`src/rtl/rv32_pc_unit_pkg.sv`:
```
// Shared rv32 pipeline types: BTB entry layout, prediction info carried down the pipe, NOP constant.
package rv32_types;

  localparam logic [31:0] RV32_NOP_INSTR = 32'h0000_0013;

  // Sized for the largest legal configuration; narrower builds zero the upper bits.
  typedef struct packed {
    logic        valid;
    logic [29:0] tag;
    logic [31:0] target;
    logic [3:0]  cnt;
  } btb_entry_t;

  typedef struct packed {
    logic        pred_taken;
    logic [31:0] pred_target;
  } bpred_info_t;

  typedef struct packed {
    logic [31:0] instr;
    logic [31:0] pc;
    bpred_info_t bpred;
  } fetch_decode_buffer_t;

  typedef struct packed {
    logic [31:0] instr;
    logic [31:0] pc;
    bpred_info_t bpred;
  } decode_exec_buffer_t;

endpackage

```
`src/rtl/rv32_pc_unit_if.sv`:
```
// Execute-stage resolution bundle feeding the PC unit.
interface rv32_pc_unit_if;
  import rv32_types::*;

  // ex_valid qualifies the bundle; there is no ready, every valid cycle is consumed
  // except while ex_hold is high, when the bundle stays stable and is consumed the cycle ex_hold falls.
  logic        ex_valid;
  logic        ex_hold;
  logic        ex_is_branch;
  logic [31:0] ex_pc;
  logic        ex_taken;
  logic [31:0] ex_target;
  logic        ex_pred_taken;
  logic [31:0] ex_pred_target;

  modport master (
    output ex_valid, ex_hold, ex_is_branch, ex_pc, ex_taken, ex_target,
           ex_pred_taken, ex_pred_target
  );

  modport slave (
    input ex_valid, ex_hold, ex_is_branch, ex_pc, ex_taken, ex_target,
          ex_pred_taken, ex_pred_target
  );

endinterface

```
`src/rtl/rv32_pc_unit_btb.sv`:
```
// Direct-mapped branch target buffer: combinational lookup, registered update, saturating counters.
module rv32_btb
  import rv32_types::*;
#(
  parameter int BTB_ENTRIES = 16,
  parameter int CNT_BITS    = 2
) (
  input  logic        clk,
  input  logic        resetn,
  input  logic [29:0] lk_addr,
  output logic        lk_hit,
  output logic        lk_taken,
  output logic [31:0] lk_target,
  input  logic        up_en,
  input  logic [29:0] up_addr,
  input  logic        up_taken,
  input  logic [31:0] up_target
);

  localparam int         IDX      = $clog2(BTB_ENTRIES);
  localparam logic [3:0] CNT_MAX  = 4'((1 << CNT_BITS) - 1);
  localparam logic [3:0] CNT_INIT = 4'(1 << (CNT_BITS - 1));

  btb_entry_t mem [BTB_ENTRIES];

  logic [IDX-1:0] lk_idx, up_idx;
  logic [29:0]    lk_tag, up_tag;
  logic           up_hit;

  assign lk_idx = lk_addr[IDX-1:0];
  assign lk_tag = lk_addr >> IDX;
  assign up_idx = up_addr[IDX-1:0];
  assign up_tag = up_addr >> IDX;

  assign lk_hit    = mem[lk_idx].valid && (mem[lk_idx].tag == lk_tag);
  assign lk_taken  = lk_hit && mem[lk_idx].cnt[CNT_BITS-1];
  assign lk_target = mem[lk_idx].target;
  assign up_hit    = mem[up_idx].valid && (mem[up_idx].tag == up_tag);

  // Writes land at the clock edge, so a same-cycle lookup still sees the old entry.
  always_ff @(posedge clk) begin
    if (!resetn) begin
      for (int i = 0; i < BTB_ENTRIES; i++) mem[i].valid <= 1'b0;
    end else if (up_en) begin
      if (up_hit) begin
        if (up_taken) begin
          if (mem[up_idx].cnt != CNT_MAX) mem[up_idx].cnt <= mem[up_idx].cnt + 4'd1;
          mem[up_idx].target <= up_target;
        end else if (mem[up_idx].cnt != 4'd0) begin
          mem[up_idx].cnt <= mem[up_idx].cnt - 4'd1;
        end
      end else if (up_taken) begin
        mem[up_idx] <= '{valid: 1'b1, tag: up_tag, target: up_target, cnt: CNT_INIT};
      end
    end
  end

endmodule

```
`src/rtl/rv32_pc_unit.sv`:
```
// PC register, next-PC priority mux and mispredict detection.
// Build with RV32_BPRED_EN defined to enable the BTB; otherwise prediction is static not-taken.
module rv32_pc_unit
  import rv32_types::*;
#(
  parameter int          BTB_ENTRIES = 16,
  parameter int          CNT_BITS    = 2,
  parameter logic [31:0] RESET_PC    = 32'h0000_0000
) (
  input  logic               clk,
  input  logic               resetn,
  input  logic               stall,
  output logic [31:0]        pc,
  output logic               pred_taken,
  output logic [31:0]        pred_target,
  rv32_pc_unit_if.slave      ex,
  output logic               flush,
  output logic [31:0]        flush_pc
);

  logic        res;
  logic        mispredict;
  logic [31:0] pc_plus4;
  logic [31:0] correct_pc;
  logic [31:0] next_pc;
  bpred_info_t bpred;

  assign pc_plus4   = pc + 32'd4;
  assign res        = ex.ex_valid & ~ex.ex_hold & ex.ex_is_branch;
  assign correct_pc = ex.ex_taken ? ex.ex_target : ex.ex_pc + 32'd4;

`ifdef RV32_BPRED_EN
  logic        btb_hit;
  logic        btb_taken;
  logic [31:0] btb_target;

  rv32_btb #(
    .BTB_ENTRIES (BTB_ENTRIES),
    .CNT_BITS    (CNT_BITS)
  ) u_btb (
    .clk       (clk),
    .resetn    (resetn),
    .lk_addr   (pc[31:2]),
    .lk_hit    (btb_hit),
    .lk_taken  (btb_taken),
    .lk_target (btb_target),
    .up_en     (res),
    .up_addr   (ex.ex_pc[31:2]),
    .up_taken  (ex.ex_taken),
    .up_target (ex.ex_target)
  );

  assign bpred      = '{pred_taken: btb_taken, pred_target: btb_hit ? btb_target : pc_plus4};
  assign mispredict = res & ((ex.ex_taken != ex.ex_pred_taken) |
                             (ex.ex_taken & (ex.ex_target != ex.ex_pred_target)));
`else
  localparam int unused_cfg = BTB_ENTRIES + CNT_BITS;
  logic unused_pred;
  assign unused_pred = ^{ex.ex_pred_taken, ex.ex_pred_target};
  assign bpred       = '{pred_taken: 1'b0, pred_target: pc_plus4};
  assign mispredict  = res & ex.ex_taken;
`endif

  assign pred_taken  = bpred.pred_taken;
  assign pred_target = bpred.pred_target;
  assign flush       = resetn & mispredict;
  assign flush_pc    = ex.ex_pc;

  // A redirect outranks stall: the squashed instructions are refetched from correct_pc.
  always_comb begin
    next_pc = pc_plus4;
    if (!resetn)               next_pc = RESET_PC;
    else if (mispredict)       next_pc = correct_pc;
    else if (stall)            next_pc = pc;
    else if (bpred.pred_taken) next_pc = bpred.pred_target;
  end

  always_ff @(posedge clk) begin
    pc <= next_pc;
  end

endmodule

```
`src/flat_wrapper.sv`:
```
// flat-port wrapper written by rule: the top's interface ports become plain ports
module rv32_pc_unit_flat import rv32_types::*;
#(
  parameter int          BTB_ENTRIES = 16,
  parameter int          CNT_BITS    = 2,
  parameter logic [31:0] RESET_PC    = 32'h0000_0000
)
  (clk, resetn, stall, pc, pred_taken, pred_target, flush, flush_pc, ex_ex_valid, ex_ex_hold, ex_ex_is_branch, ex_ex_pc, ex_ex_taken, ex_ex_target, ex_ex_pred_taken, ex_ex_pred_target);
  rv32_pc_unit_if ex_i ();
  input  logic clk;
  input  logic resetn;
  input  logic stall;
  output logic [31:0] pc;
  output logic pred_taken;
  output logic [31:0] pred_target;
  output logic flush;
  output logic [31:0] flush_pc;
  input wire logic [$bits(ex_i.ex_valid)-1:0] ex_ex_valid;
  input wire logic [$bits(ex_i.ex_hold)-1:0] ex_ex_hold;
  input wire logic [$bits(ex_i.ex_is_branch)-1:0] ex_ex_is_branch;
  input wire logic [$bits(ex_i.ex_pc)-1:0] ex_ex_pc;
  input wire logic [$bits(ex_i.ex_taken)-1:0] ex_ex_taken;
  input wire logic [$bits(ex_i.ex_target)-1:0] ex_ex_target;
  input wire logic [$bits(ex_i.ex_pred_taken)-1:0] ex_ex_pred_taken;
  input wire logic [$bits(ex_i.ex_pred_target)-1:0] ex_ex_pred_target;
  assign ex_i.ex_valid = ex_ex_valid;
  assign ex_i.ex_hold = ex_ex_hold;
  assign ex_i.ex_is_branch = ex_ex_is_branch;
  assign ex_i.ex_pc = ex_ex_pc;
  assign ex_i.ex_taken = ex_ex_taken;
  assign ex_i.ex_target = ex_ex_target;
  assign ex_i.ex_pred_taken = ex_ex_pred_taken;
  assign ex_i.ex_pred_target = ex_ex_pred_target;
  rv32_pc_unit #(.BTB_ENTRIES(BTB_ENTRIES), .CNT_BITS(CNT_BITS), .RESET_PC(RESET_PC)) u_core (.clk(clk), .resetn(resetn), .stall(stall), .pc(pc), .pred_taken(pred_taken), .pred_target(pred_target), .ex(ex_i), .flush(flush), .flush_pc(flush_pc));
endmodule
```
`config.mk`:
```
export PLATFORM = asap7
export DESIGN_NAME = rv32_pc_unit_flat
export DESIGN_NICKNAME = d
export VERILOG_FILES = /design/src/rtl/rv32_pc_unit_pkg.sv /design/src/rtl/rv32_pc_unit_if.sv /design/src/rtl/rv32_pc_unit_btb.sv /design/src/rtl/rv32_pc_unit.sv /design/src/flat_wrapper.sv
export SDC_FILE = /design/constraint.sdc
export NUM_CORES = 1
export LEC_CHECK = 0
export BUFFER_PORTS_ARGS = -buffer_cell BUFx3_ASAP7_75t_R
export CORE_ASPECT_RATIO = 0.9
export CORE_MARGIN = 1
export CORE_UTILIZATION = 44
export CORNER = TC
export CTS_CLUSTER_SIZE = 40
export DETAILED_ROUTE_END_ITERATION = 12
export MAX_ROUTING_LAYER = M5
export PLACE_DENSITY = 0.82
export SYNTH_ARGS = -nofsm -noshare
export SYNTH_HDL_FRONTEND = slang
export SYNTH_SLANG_ARGS = --single-unit
```
`constraint.sdc`:
```
# times in ps, capacitances in fF
create_clock -name clk -period 363 [get_ports clk]
set_input_delay 54.45 -clock clk [delete_from_list [all_inputs] [get_ports clk]]
set_output_delay 54.45 -clock clk [all_outputs]
set_load 5 [all_outputs]
```
==> results of run 1 <==
-- stage by stage --
stage / area (um^2) / TNS (ps) / util / power, uW / instances
global route: 49.37 / -501.4 / 0.5878 / 252.0 / 488
floorplan: 38.05 / 0 / - / 177.7 / 342
finish: 49.37 / -289.7 / 0.5878 / 244.8 / 488
detailed placement: 46.07 / 0 / 0.5486 / 187.1 / 466
global placement: 46.07 / 0 / 0.5486 / 186.5 / 466
CTS: 48.87 / -330.6 / 0.5819 / 245.4 / 485
-- cell usage after synthesis, drive strengths merged, types with 7 or more instances --
library cell / n
AND2: 17
AND3: 19
AND4: 12
AO21: 18
AO221: 7
BUF: 58
DFFHQN: 32
INV: 39
NAND2: 7
OA21: 16
OA211: 11
OAI21: 7
OR2: 12
OR3: 21
OR4: 18
XNOR2: 22
-- layer usage --
metal | wire [um] | global-route usage | vias up
M5 | 56 | 0.03062 | 0
M4 | 133 | 0.04425 | 107
M2 | 365 | 0.2131 | 1723
M7 | 0 | - | -
M1 | - | - | 1312
M3 | 422 | 0.1634 | 264
M6 | 0 | - | 0
-- power by group --
| group | switching, uW | internal [uW] | total (uW) |
|---|---|---|---|
| combinational | 36.6 | 36.0 | 72.6 |
| sequential | 3.36 | 109 | 112 |
| clock | 35.6 | 24.4 | 60.0 |
| total | 75.5 | 169 | 245 |
-- cell type report --
cell class | instances | area, um^2
Inverter | 39 | 1.706
Timing Repair Buffer | 132 | 12.74
Sequential cell | 32 | 9.346
Tie cell | 1 | 0.04374
Fill cell | 439 | 34.61
Multi-Input combinational cell | 212 | 23.04
Tap cell | 64 | 1.866
Clock buffer | 8 | 0.6269
-- critical path, cell delays in order, from the launching register on --
cell      delay (ps)
DFFHQNx1          58
OR5x1             54
OR3x1             38
BUFx6f            27
OR3x1             36
OR2x2             26
XNOR2x2           29
BUFx6f            19
-- cell families after synthesis --
kind of cell,after synthesis,synth area share
AO/OA/AOI/OAI,66,0.1906
flip-flops,32,0.2455
other,1,0.001151
XOR/XNOR,23,0.09743
AND/OR/NAND/NOR,123,0.3084
buffers and inverters,97,0.1569
-- worst min path at each step --
stage / to / cells after the start / startpoint / slack [ps]
detailed placement: u_core.pc[10] / 2 / u_core.pc[10] / 79
global placement: u_core.pc[10] / 2 / u_core.pc[10] / 79
finish: u_core.pc[2] / 2 / ex_ex_target[2] / 30
floorplan: u_core.pc[2] / 1 / ex_ex_target[2] / 68
global route: u_core.pc[1] / 2 / ex_ex_target[1] / 25
CTS: u_core.pc[2] / 2 / ex_ex_target[2] / 28
-- timing repair --
action / 4_1_cts / 5_1_grt
setup buffers: 10 / 4
gates cloned: 1 / 0
pin swaps: 4 / 3
gates resized for setup: 32 / 9
setup endpoints to repair: 21 / 22
==> impl_metrics.toml, run 1 <==
[run_status]
status = "finished, violations left"
violations = "negative setup slack"

[floorplanning]
core_um2 = 83.98
io_pins = 202
die_h_um = 10.82
rows = 32
initial_core_util = 0.4526
fp.dieArea_um2 = 127.6
die_w_um = 11.80

[global_routing]
track_usage = 0.1196
grt_max_degree = 55
grt_overflow = 0
grt_pass1_vias = 3229
grt_pass1_wl_mm = 1.511

[worst_setup_path]
critPathRequiredTime_ps = 309
critPathKind = "reg -> out"
start_kind = "flop"
setup.worst_path.end_class = "output pin"
rrSetupSlack_ps = 41
r2r-end = "u_core.pc[16]"
critPathLaunch = "u_core.pc[6]"
crit_arrival_ps = 341
path_max_fanout = 10
rr_worst_depth = 7
endpoint = "pred_target[16]"
r2r_start = "u_core.pc[6]"

[logic_synthesis]
post_synth.cell_area_avg_um2 = 0.1111
syn_inst = 342
netlist_area_um2 = 38.01
ys_seq_area_frac = 0.2455
yosysUniqueCellTypes = 29
syn_nets = 446
async_flop_share = 0
synth.largest_area_cell = "DFFHQNx1"
synth_top_area_frac = 0.2455
yosys_warnings = 1
ys_seq_elements = 32
ys.flop_type = "DFFHQNx1"
synthTopCellsByArea = "DFFHQNx1 (25%), BUFx2 (11%), XNOR2x2 (8.9%)"

[clocking]
clk_pin_slew_worst_paths_ps = 30
root_buffer = "BUFx2"
clock_latency_ps = 51
cts_tree = "done"
ctsHtreeMaxLevel = 2
cts.sinks = 32
holdBufCountCts = 0
cts_buffers = 5
clock_path_buffers = 2

[worst_hold_path]
min_path_type = "in -> reg"

[cells_and_area]
insertedDiodeCount = 0
area_growth_pct = 29.88
regMostFlops = "u_core.pc"
final_common_cell = "BUFx3"
largest_reg_flops = 32
final_layout_size_suffix_gt1_frac = 0.5307
layout_common_cells = "BUFx3 (112), INVx1 (39), DFFHQNx1 (31)"
reg.largest.list = "u_core.pc (32)"
final_nets = 527

[timing]
max_freq_ghz = 2.527
min_period_over_period = 1.090
finClkSkew_ps = 4.434
maxSlewHeadroom = 0.5989
finalHoldViolations = 0
rsz0062_at_grt = "true"
tightest_slew_ps = 128.3
slew_violations = 0
setup_violations = 18
fin_crit_ps = 395.7
fin_ws_ps = -32.67
hold-worst-slack_ps = 29.74

[run]
maxCapViolCount = 0

[route]
firstDrtPassIters = 6
routed_wl_um = 977
drtAntennaViolNets = 0
vias = 3406
avgRoutedWirePerCell_um = 2.002
drc = 0
vias_per_cell = 6.980
drt_iter0_markers = 62

[pwr]
power.density_nw_per_um2 = 4959
p_leak_uw = 0.05911
ir_worst_vdd_mv = 1.501

[place]
place_congestion = 0.5936
io_buffer_count = 103
dpl_worst_slack_ps = 8.548
hpwlAfterDp_um = 728.7
Note: power is estimated with default switching activity, not from simulation.
==> run 2, diff against run 1 <==
TNS_END_PERCENT = 1   (was unset)
==> run 2 against run 1 <==
Compared with the run above:
- the flow still finishes with violations (negative setup slack)
- routed wire length rose by 2.4%
- cell count is 1.0% lower
- worst setup slack got worse by 5.4 ps
- non-clock buffer count fell by 5
- critical path depth unchanged
- combinational power shrank 1%
- critical path type unchanged
- power fell by 0.34%
- core utilization shrank 0.87 points
- die area stayed put
==> impl_metrics.toml, run 2 (same netlist as run 1, synthesis figures left out) <==
[timing]
maxSlewHeadroom = 0.6136
finalHoldViolations = 0
slew_violations = 0
rsz0062_at_grt = "true"
fin_crit_ps = 401.1
finClkSkew_ps = 4.880
tns_ps = -533.6
max_freq_ghz = 2.493
fin_ws_ps = -38.06
min_period_over_period = 1.105
setup_violations = 22
tightest_slew_ps = 123.6

[pwr]
p_leak_uw = 0.05686
power_uw = 244.0
power_switching_uw = 75.33
pwr-share-seq = 0.460
power.density_nw_per_um2 = 5016
p_sw_frac = 0.3088
ir_worst_vdd_mv = 1.479
pwr-share-clk = 0.245
share_comb_of_total_power = 0.294
internal_power_uw = 168.6

[clocking]
ctsHtreeMaxLevel = 2
cts_buffers = 5
clock_latency_ps = 52
root_buffer = "BUFx2"
cts_tree = "done"
clock_path_buffers = 2
clk_pin_slew_worst_paths_ps = 30
cts.sinks = 32

[global_routing]
grt_overflow = 0
grt_use_m4 = 0.04075
track_usage = 0.1208
grt_pass1_wl_mm = 1.505
grt_pass1_vias = 3238
use_m2 = 0.2074
use_m3 = 0.1716
grt-busiest-layer = "M2"
grt_max_degree = 55

[route]
drtAntennaViolNets = 0
avgRoutedWirePerCell_um = 2.070
vias = 3390
drc = 0
vias_per_cell = 7.019
firstDrtPassIters = 3
drt_iter0_markers = 36
routed_wl_mm = 1.000

[run_status]
violations = "negative setup slack"
status = "finished, violations left"

[place]
hpwlAfterDp_um = 723.7
dpl_cell_area_um2 = 46.19
io_buffer_count = 103
place_congestion = 0.6037

[cells_and_area]
fin_util = 0.5792
layout_common_cells = "BUFx3 (110), INVx1 (39), DFFHQNx1 (31)"
regMostFlops = "u_core.pc"
final_layout_size_suffix_gt1_frac = 0.5227
area_growth_pct = 27.96
reg.largest.list = "u_core.pc (32)"
final_nets = 522
insertedDiodeCount = 0
fin_area_um2 = 48.64
largest_reg_flops = 32
final_common_cell = "BUFx3"

[worst_setup_path]
slowest_delay_ps = 65
worst-path-buf-inv = 2
crit_arrival_ps = 347
setup.worst_path.end_class = "output pin"
path_delay_family = "simple AND/OR/NAND/NOR gates"
rrSetupSlack_ps = 41
r2r-end = "u_core.pc[20]"
critPathLaunch = "u_core.pc[2]"
path_cells = "OR5x1 > OR3x1 > BUFx6f > OR3x1 > OR2x2 > XNOR2x2 > BUFx6f"
critPathKind = "reg -> out"
rr_worst_depth = 8
r2r_start = "u_core.pc[2]"
crit_slowest_cell = "DFFHQNx2"
critPathRequiredTime_ps = 309
endpoint = "pred_target[16]"
start_kind = "flop"
cp.depth = 7
path_max_fanout = 6

[floorplanning]
rows = 32
core_um2 = 83.98
initial_core_util = 0.4526
die_h_um = 10.82
die_w_um = 11.80
fp.dieArea_um2 = 127.6
io_pins = 202

[run]
maxCapViolCount = 0

[worst_hold_path]
min_path_type = "in -> reg"
-- run 2: changes by cell type in the layout (fill, tap and decap cells not counted), sizes merged --
cell | previous run | this run
BUF | 140 | 135
-- run 2: area by class of cell --
cell class	count	area, um^2
Fill cell	471	35.34
Inverter	39	1.706
Sequential cell	32	9.346
Tap cell	64	1.866
Timing Repair Buffer	127	11.98
Clock buffer	8	0.6269
Multi-Input combinational cell	212	23.07
Tie cell	1	0.04374
-- run 2: power groups by stage --
stage	combinational, uW	clock [uW]	sequential (uW)
finish	71.8	59.8	112
detailed placement	70.7	0	117
global placement	70.1	0	117
global route	74.4	64.3	113
CTS	71.9	61.0	112
floorplan	59.4	0	118
-- run 2: timing repair --
item,in CTS,in global routing
setup buffers,2,3
pin swaps,10,6
cloned,1,1
hold buffers,0,0
resized for setup,30,4
setup endpoints to repair,21,22
-- run 2: metrics by stage --
step / hold WS (ps) / std cells / setup WS [ps]
2_1_floorplan: 68.09 / 342 / -2.683
3_3_place_gp: 78.93 / 468 / 12.43
3_5_place_dp: 80.42 / 468 / 10.93
4_1_cts: 26.98 / 479 / -39.57
5_1_grt: 24.30 / 483 / -47.56
6_report: 28.58 / 483 / -38.06
-- run 2: worst min path at each step --
stage	from	end	slack (ps)	depth (start not counted)
floorplan	ex_ex_target[2]	u_core.pc[2]	68	1
global placement	u_core.pc[10]	u_core.pc[10]	79	2
detailed placement	u_core.pc[0]	u_core.pc[0]	80	2
CTS	ex_ex_target[2]	u_core.pc[2]	27	2
global route	ex_ex_target[4]	u_core.pc[4]	24	2
finish	ex_ex_target[2]	u_core.pc[2]	29	2
-- run 2: layer usage --
metal | part of all wire | routed length (um) | vias up
M3 | 0.44 | 439 | 282
M7 | 0 | 0 | -
M1 | - | - | 1302
M6 | 0 | 0 | 0
M4 | 0.13 | 128 | 117
M5 | 0.059 | 59 | 0
M2 | 0.37 | 372 | 1689
